**config.mk**
```make
export PLATFORM = ihp-sg13g2
export DESIGN_NAME = mem_8x4_ctrl
export DESIGN_NICKNAME = d
export VERILOG_FILES = /design/src/rtl/mem_8x4_ctrl.sv
export SDC_FILE = /design/constraint.sdc
export NUM_CORES = 1
export LEC_CHECK = 0
export BUFFER_PORTS_ARGS = -buffer_cell sg13g2_buf_2
export CORE_UTILIZATION = 52
export DETAILED_ROUTE_END_ITERATION = 7
export PLACE_DENSITY = 0.76
export SETUP_SLACK_MARGIN = 0.1
export SLEW_MARGIN = 20
export SYNTH_ARGS = -nofsm -noshare
export SYNTH_HDL_FRONTEND = slang
export SYNTH_SLANG_ARGS = --single-unit
```
**constraint.sdc**
```tcl
create_clock -name clk -period 1.2 [get_ports clk]
set_input_delay 0.12 -clock clk [delete_from_list [all_inputs] [get_ports clk]]
set_output_delay 0.12 -clock clk [all_outputs]
set_load 0.02 [all_outputs]
```
**src/rtl/mem_8x4_ctrl.sv**
```systemverilog
// Command-driven controller for the 8x4 asynchronous-read scratch memory.
// Turns fill-write / burst-read commands into registered memory cycles and read responses.
module mem_8x4_ctrl #(
   parameter int ADDR_W = 3,
   parameter int DATA_W = 4,
   parameter int DEPTH  = 8
) (
   input  logic              clk,
   input  logic              rst_n,
   input  logic              cmd_valid,
   output logic              cmd_ready,
   input  logic              cmd_write,
   input  logic [ADDR_W-1:0] cmd_addr,
   input  logic [DATA_W-1:0] cmd_wdata,
   input  logic [ADDR_W-1:0] cmd_len,
   output logic              rsp_valid,
   input  logic              rsp_ready,
   output logic [DATA_W-1:0] rsp_data,
   output logic [ADDR_W-1:0] rsp_addr,
   output logic              rsp_last,
   output logic              wr_done,
   output logic              busy,
   output logic [ADDR_W-1:0] mem_addr,
   output logic [DATA_W-1:0] mem_data_in,
   output logic              mem_wr_enable,
   input  logic [DATA_W-1:0] mem_data_out
);

   typedef enum logic [2:0] {IDLE, WRITE, RD_SETUP, RD_RESP, DONE} state_t;

   state_t            state;
   logic [ADDR_W-1:0] beat;
   logic [ADDR_W-1:0] addr_cnt;
   logic [ADDR_W-1:0] len_q;
   logic [ADDR_W-1:0] next_addr;

   assign next_addr = (addr_cnt == ADDR_W'(DEPTH - 1)) ? '0 : addr_cnt + ADDR_W'(1);
   assign busy      = (state != IDLE);

   always_ff @(posedge clk or negedge rst_n) begin
      if (!rst_n) begin
         state         <= IDLE;
         beat          <= '0;
         addr_cnt      <= '0;
         len_q         <= '0;
         cmd_ready     <= 1'b0;
         rsp_valid     <= 1'b0;
         rsp_data      <= '0;
         rsp_addr      <= '0;
         rsp_last      <= 1'b0;
         wr_done       <= 1'b0;
         mem_addr      <= '0;
         mem_data_in   <= '0;
         mem_wr_enable <= 1'b0;
      end else begin
         case (state)
            IDLE: begin
               wr_done   <= 1'b0;
               rsp_valid <= 1'b0;
               if (cmd_valid && cmd_ready) begin
                  cmd_ready <= 1'b0;
                  beat      <= '0;
                  addr_cnt  <= cmd_addr;
                  mem_addr  <= cmd_addr;
                  len_q     <= cmd_len;
                  if (cmd_write) begin
                     state         <= WRITE;
                     mem_wr_enable <= 1'b1;
                     mem_data_in   <= cmd_wdata;
                  end else begin
                     state         <= RD_SETUP;
                     mem_wr_enable <= 1'b0;
                  end
               end else begin
                  cmd_ready <= 1'b1;
               end
            end
            WRITE: begin
               if (beat == len_q) begin
                  mem_wr_enable <= 1'b0;
                  wr_done       <= 1'b1;
                  state         <= DONE;
               end else begin
                  beat     <= beat + ADDR_W'(1);
                  addr_cnt <= next_addr;
                  mem_addr <= next_addr;
               end
            end
            DONE: begin
               wr_done   <= 1'b0;
               cmd_ready <= 1'b1;
               state     <= IDLE;
            end
            RD_SETUP: begin
               // The memory read is combinational, so data for mem_addr is valid by this edge.
               rsp_data  <= mem_data_out;
               rsp_addr  <= mem_addr;
               rsp_last  <= (beat == len_q);
               rsp_valid <= 1'b1;
               state     <= RD_RESP;
            end
            RD_RESP: begin
               if (rsp_ready) begin
                  rsp_valid <= 1'b0;
                  if (rsp_last) begin
                     cmd_ready <= 1'b1;
                     state     <= IDLE;
                  end else begin
                     beat     <= beat + ADDR_W'(1);
                     addr_cnt <= next_addr;
                     mem_addr <= next_addr;
                     state    <= RD_SETUP;
                  end
               end
            end
            default: state <= IDLE;
         endcase
      end
   end

endmodule

```
**ihp-sg13g2_excerpts/config.mk**
```make
# Some lines of ihp-sg13g2/config.mk
# The design's config.mk overrides what is set with ?=.
export DONT_USE_CELLS += \
sg13g2_lgcp_1 \
sg13g2_sighold \
sg13g2_slgcp_1 \
sg13g2_dfrbp_2
export MIN_ROUTING_LAYER    ?= Metal2
export MAX_ROUTING_LAYER    ?= Metal5
```
**ihp-sg13g2_excerpts/tech.lef**
```lef
# Some lines of ihp-sg13g2/lef/sg13g2_tech.lef
LAYER Metal1
  TYPE ROUTING ;
  DIRECTION HORIZONTAL ;
  PITCH 0.42 ;
  WIDTH 0.16 ;
END Metal1
LAYER Metal2
  TYPE ROUTING ;
  DIRECTION VERTICAL ;
  PITCH 0.48 ;
  WIDTH 0.20 ;
END Metal2
LAYER Metal3
  TYPE ROUTING ;
  DIRECTION HORIZONTAL ;
  PITCH 0.42 ;
  WIDTH 0.20 ;
END Metal3
LAYER Metal4
  TYPE ROUTING ;
  DIRECTION VERTICAL ;
  PITCH 0.48 ;
  WIDTH 0.20 ;
END Metal4
LAYER Metal5
  TYPE ROUTING ;
  DIRECTION HORIZONTAL ;
  PITCH 0.42 ;
  WIDTH 0.20 ;
END Metal5
# Some lines of ihp-sg13g2/lef/sg13g2_stdcell.lef
SITE CoreSite
  CLASS CORE ;
  SIZE 0.48 BY 3.78 ;
END CoreSite
```
**ihp-sg13g2_excerpts/setRC.tcl**
```tcl
# Some lines of ihp-sg13g2/setRC.tcl
# kohm/um and pF/um, for estimates until the routed wires are extracted.
set_layer_rc -layer Metal2 -resistance 2.53519E-03 -capacitance 1.69121E-04
set_layer_rc -layer Metal3 -resistance 1.54329E-03 -capacitance 1.82832E-04
set_layer_rc -layer Metal4 -resistance 6.31424E-04 -capacitance 1.66454E-04
set_layer_rc -layer Metal5 -resistance 6.84051E-04 -capacitance 8.57431E-05
set_wire_rc -signal -resistance 2.07259E-03 -capacitance 1.73072E-04
set_wire_rc -clock -resistance 2.48603E-03 -capacitance 1.44812E-04
```
**ihp-sg13g2_excerpts/cells.lib**
```liberty
/* Excerpt of the cell library that the flow read, with its values unchanged. It holds, for a
   selection of cell families, the type with the most total area after synthesis of run 1. It also
   covers part of the worst setup path after synthesis of run 1. Delay tables are given for some
   arcs of that path. Of an arc's conditions, only those that set its delay on the path are kept.
   Other cells, attributes and tables are omitted. */
/* ihp-sg13g2/lib/sg13g2_stdcell_typ_1p20V_25C.lib */
library (sg13g2_stdcell_typ_1p20V_25C) {
  delay_model : table_lookup;
  capacitive_load_unit (1,pf);
  leakage_power_unit : "1pW";
  time_unit : "1ns";
  voltage_unit : "1V";
  nom_temperature : 25;
  nom_voltage : 1.2;
  operating_conditions (sg13g2_stdcell_typ_1p20V_25C) {
    process : 1;
    temperature : 25;
    voltage : 1.2;
  }
  lu_table_template (TIMING_DELAY_7x7ds1) {
    variable_1 : input_net_transition;
    variable_2 : total_output_net_capacitance;
  }
  cell (sg13g2_dfrbpq_1) {
    area : 48.9888;
    cell_leakage_power : 510.516;
    pin (Q) {
      direction : "output";
      function : "IQ";
      timing () {
        related_pin : "CLK";
        timing_sense : non_unate;
        timing_type : rising_edge;
        cell_rise (TIMING_DELAY_7x7ds1) {
          index_1 ("0.0186, 0.0966, 0.174, 0.3294, 0.6408, 1.263, 2.5074");
          index_2 ("0.001, 0.0234, 0.039, 0.0648, 0.108, 0.18, 0.3");
          values ( \
            "0.156312, 0.221556, 0.264872, 0.336742, 0.456284, 0.655461, 0.98727", \
            "0.193883, 0.259702, 0.303134, 0.374646, 0.494267, 0.693571, 1.02603", \
            "0.219552, 0.28525, 0.328671, 0.400172, 0.519756, 0.718981, 1.05283", \
            "0.258003, 0.323679, 0.367198, 0.438686, 0.558207, 0.75734, 1.0894", \
            "0.313349, 0.378983, 0.422406, 0.494019, 0.613563, 0.812697, 1.14462", \
            "0.389671, 0.455303, 0.498808, 0.570266, 0.689911, 0.889149, 1.22102", \
            "0.492522, 0.55849, 0.601935, 0.673454, 0.793027, 0.992345, 1.32417" \
          );
        }
      }
    }
    pin (CLK) {
      direction : "input";
      capacitance : 0.00276968;
      rise_capacitance : 0.00296935;
      fall_capacitance : 0.00253673;
    }
    pin (D) {
      direction : "input";
      capacitance : 0.00141962;
      rise_capacitance : 0.00140953;
      fall_capacitance : 0.00142972;
    }
    pin (RESET_B) {
      direction : "input";
      capacitance : 0.00508666;
      rise_capacitance : 0.00509659;
      fall_capacitance : 0.00507838;
    }
    ff (IQ,IQN) {
      clear : "RESET_B'";
      clocked_on : "CLK";
      next_state : "D";
    }
  }
  cell (sg13g2_mux2_1) {
    area : 18.144;
    cell_leakage_power : 246.339;
    pin (X) {
      direction : "output";
      function : "(!S*A0)+(S*A1)";
      timing () {
        related_pin : "S";
        timing_sense : negative_unate;
        timing_type : combinational;
        when : "(A0 * !A1)";
        cell_fall (TIMING_DELAY_7x7ds1) {
          index_1 ("0.0186, 0.0966, 0.174, 0.3294, 0.6408, 1.263, 2.5074");
          index_2 ("0.001, 0.0234, 0.039, 0.0648, 0.108, 0.18, 0.3");
          values ( \
            "0.138607, 0.204684, 0.240811, 0.299048, 0.395457, 0.555442, 0.821987", \
            "0.171992, 0.237997, 0.274246, 0.332492, 0.428918, 0.58914, 0.855724", \
            "0.193266, 0.259153, 0.295551, 0.353757, 0.450214, 0.610351, 0.876965", \
            "0.223782, 0.289763, 0.326061, 0.384371, 0.480781, 0.640974, 0.90745", \
            "0.268417, 0.334422, 0.370815, 0.429111, 0.525507, 0.685743, 0.952196", \
            "0.330238, 0.396961, 0.433315, 0.491585, 0.588106, 0.748273, 1.01484", \
            "0.412935, 0.481315, 0.517845, 0.576458, 0.672935, 0.833431, 1.0999" \
          );
        }
      }
    }
    pin (A0) {
      direction : "input";
      capacitance : 0.00278055;
      rise_capacitance : 0.00282301;
      fall_capacitance : 0.00273808;
    }
    pin (A1) {
      direction : "input";
      capacitance : 0.00288461;
      rise_capacitance : 0.0029269;
      fall_capacitance : 0.00284232;
    }
    pin (S) {
      direction : "input";
      capacitance : 0.00505031;
      rise_capacitance : 0.00509659;
      fall_capacitance : 0.00500403;
    }
  }
  cell (sg13g2_nand3_1) {
    area : 9.072;
    cell_leakage_power : 87.1848;
    pin (Y) {
      direction : "output";
      function : "!(A*B*C)";
    }
    pin (A) {
      direction : "input";
      capacitance : 0.00287977;
      rise_capacitance : 0.00291574;
      fall_capacitance : 0.0028438;
    }
    pin (B) {
      direction : "input";
      capacitance : 0.00300949;
      rise_capacitance : 0.00311491;
      fall_capacitance : 0.00290407;
    }
    pin (C) {
      direction : "input";
      capacitance : 0.00297917;
      rise_capacitance : 0.00310025;
      fall_capacitance : 0.00285809;
    }
  }
  cell (sg13g2_nor3_1) {
    area : 9.072;
    cell_leakage_power : 95.0841;
    pin (Y) {
      direction : "output";
      function : "!(A+B+C)";
      timing () {
        related_pin : "C";
        timing_sense : negative_unate;
        timing_type : combinational;
        cell_rise (TIMING_DELAY_7x7ds1) {
          index_1 ("0.0186, 0.0966, 0.174, 0.3294, 0.6408, 1.263, 2.5074");
          index_2 ("0.001, 0.0234, 0.039, 0.0648, 0.108, 0.18, 0.3");
          values ( \
            "0.05497, 0.255903, 0.392517, 0.618077, 0.995398, 1.62475, 2.67217", \
            "0.079928, 0.28532, 0.42247, 0.648649, 1.02742, 1.6559, 2.70405", \
            "0.0963977, 0.315647, 0.452484, 0.678887, 1.0568, 1.68655, 2.73439", \
            "0.11943, 0.375461, 0.516709, 0.74326, 1.12112, 1.75048, 2.79877", \
            "0.152682, 0.473243, 0.633798, 0.873176, 1.25466, 1.88333, 2.93113", \
            "0.200094, 0.611651, 0.809913, 1.09075, 1.50509, 2.14683, 3.19143", \
            "0.268871, 0.802406, 1.05985, 1.41127, 1.91209, 2.6306, 3.7215" \
          );
        }
      }
    }
    pin (A) {
      direction : "input";
      capacitance : 0.00301098;
      rise_capacitance : 0.00297013;
      fall_capacitance : 0.00305182;
    }
    pin (B) {
      direction : "input";
      capacitance : 0.00302226;
      rise_capacitance : 0.00301265;
      fall_capacitance : 0.00303188;
    }
    pin (C) {
      direction : "input";
      capacitance : 0.00289876;
      rise_capacitance : 0.00297618;
      fall_capacitance : 0.00282134;
    }
  }
}
```
# Word-level counts from Yosys, hierarchy flattened

Cells that the tools add are included.
Widths: inputs -> output; s select.

Input bits: 19
Word-level logic and storage cells: 72
Memory bits (read-only): 0
Bits in writable memories: 0
Output and inout port bits: 20
Latch bits: 0
Flip-flop bits (word level): 28
Memories: 0

Shift operators: 0
Bitwise logic cells: 0
$mul: 0
Div/mod/pow operators: 0
Equal/unequal tests: 12
Order comparisons: 0
Muxes and demuxes: 29
Reductions and logical operators: 17
Add/subtract/negate cells: 2

Operators with widths:

| operator            | number |
|---|---|
| $mux 3              | 12 |
| $pmux 3 s3          | 2 |
| $ne 2x2->1 const B  | 6 |
| $pmux 3 s4          | 1 |
| $reduce_and 3->1    | 4 |
| $reduce_bool 3->1   | 4 |
| $mux 1              | 8 |
| $add 3x1->3 const B | 2 |
| $eq 3x2->1 const B  | 2 |
| $eq 3x3->1 const B  | 2 |
| $pmux 1 s3          | 2 |
| $reduce_and 2->1    | 3 |
| $reduce_and 5->1    | 1 |
| $mux 2              | 2 |
| $pmux 1 s2          | 2 |
| $reduce_bool 2->1   | 2 |
| $eq 3x1->1 const B  | 1 |
| $eq 3x3->1          | 1 |
| $logic_not 3->1     | 1 |
| $reduce_or 2->1     | 1 |
| $logic_and 1x1->1   | 1 |

# Logic depth before layout (Yosys ltp)

Gate-level depths: netlist of run 1.

Word-level depth: 5
Gate-level depth with buffers: 6
Gate-level depth less buffers: 5

# Worst setup path before layout of run 1

OpenSTA, ideal clock, no wires.

Path kind: flip-flop to flip-flop
Start: register cmd_ready
End: register mem_data_in[0]
Clock period less this slack: 1048 ps
Required time: 1078 ps
Stages on the path, launching flop included: 4
Setup time: 122 ps
Slack: 152 ps
Buffers on the path: 0
Data arrival time: 926 ps
Cell sequence: dfrbpq_1 -> nand3b_1 -> nor3_1 -> mux2_1

Word-level cells in the longest chain between the ends: 2

RTL lines:

| item                       | line | source |
|---|---|---|
| from (decl)                | 11   | `output logic cmd_ready,` |
| from (signal assigned)     | 46   | `cmd_ready <= 1'b0;` |
| from (signal assigned)     | 61   | `cmd_ready <= 1'b0;` |
| from (signal assigned)     | 75   | `cmd_ready <= 1'b1;` |
| $logic_and 1x1->1          | 60   | `if (cmd_valid && cmd_ready) begin` |
| $reduce_and 3->1 (no line) | n/a  |  |
| to (signal assigned)       | 69   | `mem_data_in <= cmd_wdata;` |
| to (decl)                  | 24   | `output logic [DATA_W-1:0] mem_data_in,` |

Every way passes these cells.
A chain may end at the register's enable or synchronous reset.

# Final worst setup path of run 1

Start: register state[2]
End: register addr_cnt[1]

Word-level cells in the longest chain between the ends: 3
Elaborated cells between the ends (all ways): 10
Those cells by class: eq/ne (6); mux (1); reduce/logical (3)

RTL lines:

| item                                                      | line | source |
|---|---|---|
| from (decl)                                               | 31   | `state_t state;` |
| from (signal assigned)                                    | 42   | `state <= IDLE;` |
| from (signal assigned)                                    | 67   | `state <= WRITE;` |
| from (signal assigned)                                    | 71   | `state <= RD_SETUP;` |
| $eq 3x1->1, or another cell as far along                  | 56   | `case (state)` |
| $ne 2x2->1 (no line) or $reduce_bool 3->1 (tied branches) | n/a  |  |
| $reduce_and 5->1 (no line)                                | n/a  |  |
| to (signal assigned)                                      | 63   | `addr_cnt <= cmd_addr;` |
| to (signal assigned)                                      | 85   | `addr_cnt <= next_addr;` |
| to (signal assigned)                                      | 110  | `addr_cnt <= next_addr;` |
| to (decl)                                                 | 33   | `logic [ADDR_W-1:0] addr_cnt;` |

Parallel ways exist; a longest one is shown, timed or not.

# Cells and area after synthesis of run 1, for the excerpt's cell types

Instances and area:

| cell             | number | area of all instances (µm²) |
|---|---|---|
| dfrbpq_1         | 28     | 1371.7 |
| mux2_1           | 14     | 254.0 |
| nand3_1          | 9      | 81.6 |
| nor3_1           | 9      | 81.6 |
| other types (17) | 73     | 674.8 |
| all cells        | 133    | 2463.8 |

# Worst setup path after synthesis of run 1, arc by arc

OpenSTA, ideal clock, no wires.

Path kind: flip-flop to flip-flop
Launch clock arrival: 0.0000 ns

Arcs:

| cell     | timing arc | edges      | input slew (ns) | fanout | output load (pF) | arc delay (ns) | arrival at the output (ns) |
|---|---|---|---|---|---|---|---|
| dfrbpq_1 | CLK->Q     | rise->rise | 0.0000          | 4      | 0.0292           | 0.2284         | 0.2284 |
| nand3b_1 | C->Y       | rise->fall | 0.1262          | 6      | 0.0170           | 0.1951         | 0.4235 |
| nor3_1   | C->Y       | fall->rise | 0.1678          | 4      | 0.0204           | 0.2839         | 0.7074 |
| mux2_1   | S->X       | rise->fall | 0.2952          | 1      | 0.0014           | 0.2183         | 0.9257 |

Data arrival time: 0.9257 ns
Required time: 1.0779 ns
Slack: 0.1522 ns

==> results of run 1 <==
==> flip-flops by register name (all words and copies together) (netlist names) <==
register and count:
rsp_data 4, cmd_ready 1, mem_data_in 4, rsp_addr 3, state 3, rsp_last 1, mem_wr_enable 1, len_q 3
wr_done 1, addr_cnt 3, beat 3, rsp_valid 1
==> kinds of logic after synthesis <==
family,Yosys count,synth area share [%]
and+or+nand+nor,51,17.7
muxes,14,10.3
buffers and inverters,11,3.46
xor gates and xnor gates,3,1.77
AOI/OAI and AO/OA,26,11.0
DFF,28,55.7
==> worst max path at each step <==
stage               slack [ns]  cells after the start                         end
floorplan                 0.15                      3  mem_data_in[0]$_DFFE_PN0P_
global placement          0.21                      6         beat[1]$_DFFE_PN0P_
detailed placement        0.14                      5     addr_cnt[1]$_DFFE_PN0P_
CTS                       0.10                      5     addr_cnt[1]$_DFFE_PN0P_
global route              0.05                      5     addr_cnt[1]$_DFFE_PN0P_
finish                    0.14                      5     addr_cnt[1]$_DFFE_PN0P_
==> final cells by class <==
| type | instances | area [µm²] |
|---|---|---|
| Fill cell | 229 | 1430 |
| Inverter | 6 | 34.5 |
| Sequential cell | 28 | 1380 |
| Multi-Input combinational cell | 94 | 1010 |
| Clock buffer | 5 | 45.4 |
| Timing Repair Buffer | 55 | 481 |
==> routing by layer <==
| layer | up-vias | part of all wire, % | global-route usage [%] |
|---|---|---|---|
| Metal1 | 599 | - | - |
| Metal2 | 501 | 54 | 16.0 |
| Metal3 | 36 | 43 | 10.0 |
| Metal4 | 0 | 2.9 | 0.0905 |
| Metal5 | - | 0 | 0 |
==> power by group through the flow <==
stage,sequential [µW],combinational [µW],clock [µW]
2_1_floorplan,2230,936,0
3_3_place_gp,2120,1530,0
3_5_place_dp,2140,1570,0
4_1_cts,2110,1580,273
5_1_grt,2160,1800,310
6_report,2120,1620,264
==> through the flow <==
stage / util [%] / area [µm²] / setup slack, ns / hold slack [ns]
after floorplan: - / 2460 / 0.152 / 0.217
after global placement: 65.2 / 2860 / 0.213 / 0.274
after detailed placement: 65.2 / 2860 / 0.140 / 0.277
after CTS: 66.4 / 2910 / 0.101 / 0.0928
after global routing: 67.3 / 2950 / 0.0463 / 0.0684
final: 67.3 / 2950 / 0.144 / 0.101
==> placed cells by master (no fill, tap or decap), types with 2 or more instances in the layout <==
| cell type | count |
|---|---|
| xnor2_1 | 3 |
| o21ai_1 | 9 |
| or2_1 | 3 |
| inv_1 | 5 |
| dfrbpq_2 | 5 |
| dfrbpq_1 | 23 |
| buf_1 | 13 |
| mux2_1 | 14 |
| a221oi_1 | 3 |
| nand3b_1 | 2 |
| a21oi_1 | 7 |
| nand2_1 | 11 |
| nand2b_1 | 2 |
| a22oi_1 | 3 |
| buf_2 | 46 |
| nor2_1 | 11 |
| nor2_2 | 2 |
| a21o_1 | 4 |
| nor3_1 | 9 |
| nand3_1 | 9 |
==> what timing repair did <==
action	4_1_cts	5_1_grt
endpoints found under the setup margin	1	10
pin swaps	0	1
setup buffers	0	3
gates resized for setup	2	8
==> worst max-delay path, cell delays in order, from the launching register on <==
cell	delay, ns
dfrbpq_1	0.25
buf_1	0.15
nor2_1	0.10
and2_1	0.15
nor2_2	0.07
a221oi_1	0.18
==> results.md, run 1 <==
* Top_reg_cell synth: dfrbpq_1
* Final Max Slew Viols at 0
* Post-Synthesis Cells at about 130
* CTS root buffer: buf_2
* Starting density of the core at a little under three fifths
* Pint at between 2000 and 3000 µW
* Via/cell ratio at 6.04
* Clk Latency, worst-skew pair at 0.20 ns
* Final Skew at 0.00642 ns
* Post-synth cell types at 21
* Status: finished, final reports clean
* N_taps at 0
* Worst setup EP type: flip-flop
* Drt wl/cell at 25.2 µm
* Reg clk slew, reported paths at about 0.080 ns
* Synth area leaders: dfrbpq_1, mux2_1, nand3_1, nor3_1, o21ai_1
* Hold path start: cmd_len[2]
* Setup violators final at 0
* Io pins at 39
* Max Root-Sink Buffers at 2
* DRC violations left at 0
* Maxcap violations at 0
* Final hold vios at 0
* Die W at a little over 100 µm
* Post-Syn Area at 2460 µm²
* Reg2reg start: state[2]$_DFFE_PN0P_
* Crit path kind: flip-flop to flip-flop
* NetSw at 1280 µW
* Clock Sinks at 28
* Net Sw Frac at 31.9%
* CTS Buf Count at 5
* Hold Crit Class: primary input to flip-flop
* Share of cells above drive strength 1 at just under 30%
* IO Port Bufs at 38
* Crit-path max FO at 7
* PD cells at 1360 nW/µm²
* Final ANT Viol Nets at 0
* Synthesized area per cell at 18.5 µm²
* DR WL Metal4 at between 100 and 150 µm
* Setup repair after global routing missed its margin: true
* Synth Register Bits at 28
* WL Metal3 at 2.02 mm
* Drt first pass iters at 4
* GRT overflow at 0
* Antenna violations before repair at 0
* Startpoint Class: flip-flop
* Synth Net Count at between 150 and 200
* Placed Instances at 180
* Die area at between 10000 and 15000 µm²
* CTS tree: done
* Critical path origin: state[2]$_DFFE_PN0P_
* Most frequent cells after synthesis: dfrbpq_1, mux2_1, nand2_1, nor2_1
* Worst Path Required at 1.25 ns
* WL final at between 4 and 5 mm
* RR Endpoint: addr_cnt[1]$_DFFE_PN0P_
* DRT iter0 DRCs at around 100
* Global-route wire length before repair at 7.57 mm
* Sequential area share after synthesis at 55.7%
* Path depth of the worst reg2reg path at 5
* Part of the power in registers at 53.0%
* Wl on Metal2 at 2.58 mm
* Total power at roughly 4000 µW
* Post-Layout Cell Count at roughly 190
* Leakage at 0.104 µW
* All-layer global routing usage at 6.34%
* Top achievable clock speed at 947 MHz
* TNS Setup at 0 ns
* Largest net degree at the start of global routing at 9
* Core Area at 4380 µm²
* Max VDD drop at 9.48 mV
* Area grow syn2layout at 19.7%
* Nets at 209
* Die height at 104 µm
* HPWL reported at the end of detailed placement at approximately 3.7 mm
* Post-route minimum period at 1.06 ns
* Arrival time of the worst setup path at 1.11 ns
* Final cycle utilization of the critical path at 88.0%
* R2R setup slack at between 0.1 and 0.15 ns
* Clk pwr share at 6.6%
* Hold Crit Depth at 2
* Most frequent cell after synthesis: dfrbpq_1
* Synth top area share at 55.7%
* Routability cong. at 0.474
* Relative slew margins at between 90% and 100%
* H-tree depth at 2
* Comb power frac at ~40%
* CTS hold repair buffers at 0
* Hold EP: len_q[2]$_DFFE_PN0P_
* Max-fanout violation count at 0
* Routed via count at 1136
* Worst-Margin Slew at 0.235 ns
* Vias in the first global route at 1199
* Std cell rows at 17
* Synthesis warning total at 1
* Inserted Diodes at 0
* Leading area contributor after synthesis: dfrbpq_1
Note: power is estimated with default switching activity, not from simulation.
==> inputs of run 2 (changes only) <==
==> constraint.sdc (replaced) <==
create_clock -name clk -period 1.2 [get_ports clk]
set_input_delay 0.12 -clock clk [delete_from_list [all_inputs] [get_ports clk]]
set_output_delay 0.12 -clock clk [all_outputs]
set_load 0.05 [all_outputs]
==> run 2 against run 1 <==
  * Global-route usage increased by 0.17 points
  * Critical path type unchanged
  * Worst hold slack got worse by 0.0084 ns
  * Design area increased by 1.2%
  * Sequential power about the same
  * Power increased by 10%
  * Largest power group unchanged
  * Utilization increased by 0.79 points
  * Clock skew increased by 0.0024 ns
  * Clock power increased by 11%
  * Via count increased by 2.6%
  * Non-clock buffer count unchanged
  * Critical path depth unchanged
  * Worst setup slack improved by 0.053 ns
==> results.md, run 2 (synthesis gave the netlist of run 1 again) <==
* Placed cell areas at 2870 µm² (+0.57%)
* NetSw at 1640 µW (+29%)
* Commonest non-fill, non-tap cell in the layout: buf_2
* Area grow syn2layout at 21.1%
* Maxcap violations at 0 (unchanged)
* Comb power frac at 45.2% (+4.8 points)
* TNS Setup at 0 ns (unchanged)
* WL Metal3 at 2.04 mm (+0.99%)
* All-layer global routing usage at 6.50% (+0.17 points)
* Io pins at 39 (unchanged)
* CTS Buf Count at 5 (unchanged)
* DR WL Metal4 at 206 µm (+51%)
* HPWL reported at the end of detailed placement at 4.00 mm (+6.9%)
* CTS hold repair buffers at 0 (unchanged)
* GRT overflow at 0 (unchanged)
* Drt wl/cell at 25.3 µm (+0.55%)
* Final cycle utilization of the critical path at 83.6% (-4.4 points)
* Share of cells above drive strength 1 at 30.4% (+1.1 points)
* Die height at 104 µm (unchanged)
* Final Skew at 0.00882 ns (+0.00240 ns)
* Top layer in use: Metal4
* DRT iter0 DRCs at 130 (+26%)
* Inserted Diodes at 0 (unchanged)
* Final hold vios at 0 (unchanged)
* CTS root buffer: buf_2
* Pint at 2770 µW (+1.8%)
* H-tree depth at 2 (unchanged)
* IO Port Bufs at 38 (unchanged)
* Antenna violations before repair at 0 (unchanged)
* Final Max Slew Viols at 0 (unchanged)
* WL final at 4.83 mm (+2.2%)
* Relative slew margins at 91.1% (+0.49 points)
* Largest net degree at the start of global routing at 9 (unchanged)
* Arrival time of the worst setup path at 1.07 ns (-0.04 ns)
* Vias in the first global route at 1186 (-1.1%)
* Part of the power in registers at 48.2% (-4.8 points)
* Via/cell ratio at 6.10 (+0.94%)
* Core Area at 4380 µm² (unchanged)
* Most frequent cells in the layout: buf_2, dfrbpq_1, buf_1, mux2_1, nand2_1
* R2R setup slack at 0.20 ns (+0.05 ns)
* Worst-Margin Slew at 0.223 ns (-0.0122 ns)
* Starting density of the core at 56.3% (unchanged)
* Die W at 104 µm (unchanged)
* Worst Path Required at 1.27 ns (+0.02 ns)
* Worst setup EP type: flip-flop
* Status: finished, final reports clean
* Post-route cell area at 2980 µm² (+1.2%)
* Startpoint Class: flip-flop
* DRC violations left at 0 (unchanged)
* Global-route wire length before repair at 7.52 mm (-0.57%)
* Wl on Metal2 at 2.59 mm (+0.43%)
* Std cell rows at 17 (unchanged)
* Nets at 209 (unchanged)
* Reg clk slew, reported paths at 0.08 ns (about the same)
* Clock Sinks at 28 (unchanged)
* Post-route minimum period at 1.00 ns (-0.0527 ns)
* Clk pwr share at 6.6% (about the same)
* Crit-path max FO at 7 (unchanged)
* N_taps at 0 (unchanged)
* Leakage at 0.104 µW (-0.43%)
* Routed via count at 1165 (+2.6%)
* Drt first pass iters at 4 (unchanged)
* Max-fanout violation count at 0 (unchanged)
* Setup repair after global routing missed its margin: false
* Clk Latency, worst-skew pair at 0.21 ns (about the same)
* Setup violators final at 0 (unchanged)
* Hold Crit Class: primary input to flip-flop
* Layout fillers at 221 (-3.5%)
* CTS tree: done
* Crit path kind: flip-flop to flip-flop
* Net Sw Frac at 37.2% (+5.3 points)
* Top achievable clock speed at 997 MHz (+5.2%)
* Max Root-Sink Buffers at 2 (unchanged)
* Final ANT Viol Nets at 0 (unchanged)
* Max VDD drop at 11.9 mV (+25%)
* Largest regs: mem_data_in (4), rsp_data (4)
* PD cells at 1480 nW/µm² (+9.1%)
* Die area at 10800 µm² (unchanged)
* Routability cong. at 0.489 (+3.3%)
run 2: changes by cell type in the layout (fill, tap and decap cells not counted):
cell | previous run | this run
nor2_2 | 2 | 3
dfrbpq_2 | 5 | 7
buf_1 | 13 | 16
dfrbpq_1 | 23 | 21
buf_4 | 1 | 2
buf_2 | 46 | 45
nor2_1 | 11 | 10
run 2: power by group through the flow:
| stage | Sequential (µW) | Clock (µW) | Combinational (µW) |
|---|---|---|---|
| 2_1_floorplan | 2560 | 0 | 966 |
| 3_3_place_gp | 2120 | 0 | 1900 |
| 3_5_place_dp | 2140 | 0 | 1950 |
| 4_1_cts | 2110 | 301 | 1970 |
| 5_1_grt | 2170 | 340 | 2170 |
| 6_report | 2130 | 293 | 1990 |
run 2: timing repair:
action | CTS | global route
gates resized for setup | 2 | 12
setup buffers | 0 | 1
endpoints found under the setup margin | 1 | 9
run 2: metrics by stage:
stage	total power (µW)	hold slack [ns]	std cells	setup WS [ns]	utilization, %
6_report	4420	0.0925	191	0.197	68.1
5_1_grt	4680	0.0661	191	0.107	68.1
4_1_cts	4380	0.0867	190	0.112	67.2
3_5_place_dp	4090	0.277	182	0.168	65.6
3_3_place_gp	4020	0.275	182	0.177	65.6
2_1_floorplan	3530	0.217	133	0.130	-
run 2: path summary, 6_finish.rpt:
check	startpoint	endpoint	depth (start not counted)
max	state[1]$_DFFE_PN0P_	addr_cnt[2]$_DFFE_PN0P_	5
min	cmd_wdata[3]	mem_data_in[3]$_DFFE_PN0P_	2
max reg2reg	state[1]$_DFFE_PN0P_	addr_cnt[2]$_DFFE_PN0P_	5
min reg2reg	rsp_addr[2]$_DFFE_PN0P_	rsp_addr[2]$_DFFE_PN0P_	2
max in group asynchronous	rst_n	len_q[2]$_DFFE_PN0P_	2
min in group asynchronous	rst_n	rsp_valid$_DFFE_PN0P_	1
run 2: worst max-delay path, cell delays in order (launching register included):
cell      delay [ns]
dfrbpq_2        0.24
buf_1           0.11
mux2_1          0.20
nor2_2          0.11
nor2_2          0.08
a221oi_1        0.15
run 2: cell type report:
type	instances	area, µm²	area share [%]
timing repair buffer	55	486	16.3
clock buffer	8	67.1	2.25
inverter	6	34.5	1.16
multi-input combinational	94	1010	33.9
sequential	28	1380	46.4
run 2: layer usage:
layer | up-vias | global-route usage, %
Metal5 | - | 0
Metal4 | 0 | 0
Metal3 | 35 | 9.70
Metal2 | 527 | 17.3
Metal1 | 603 | -
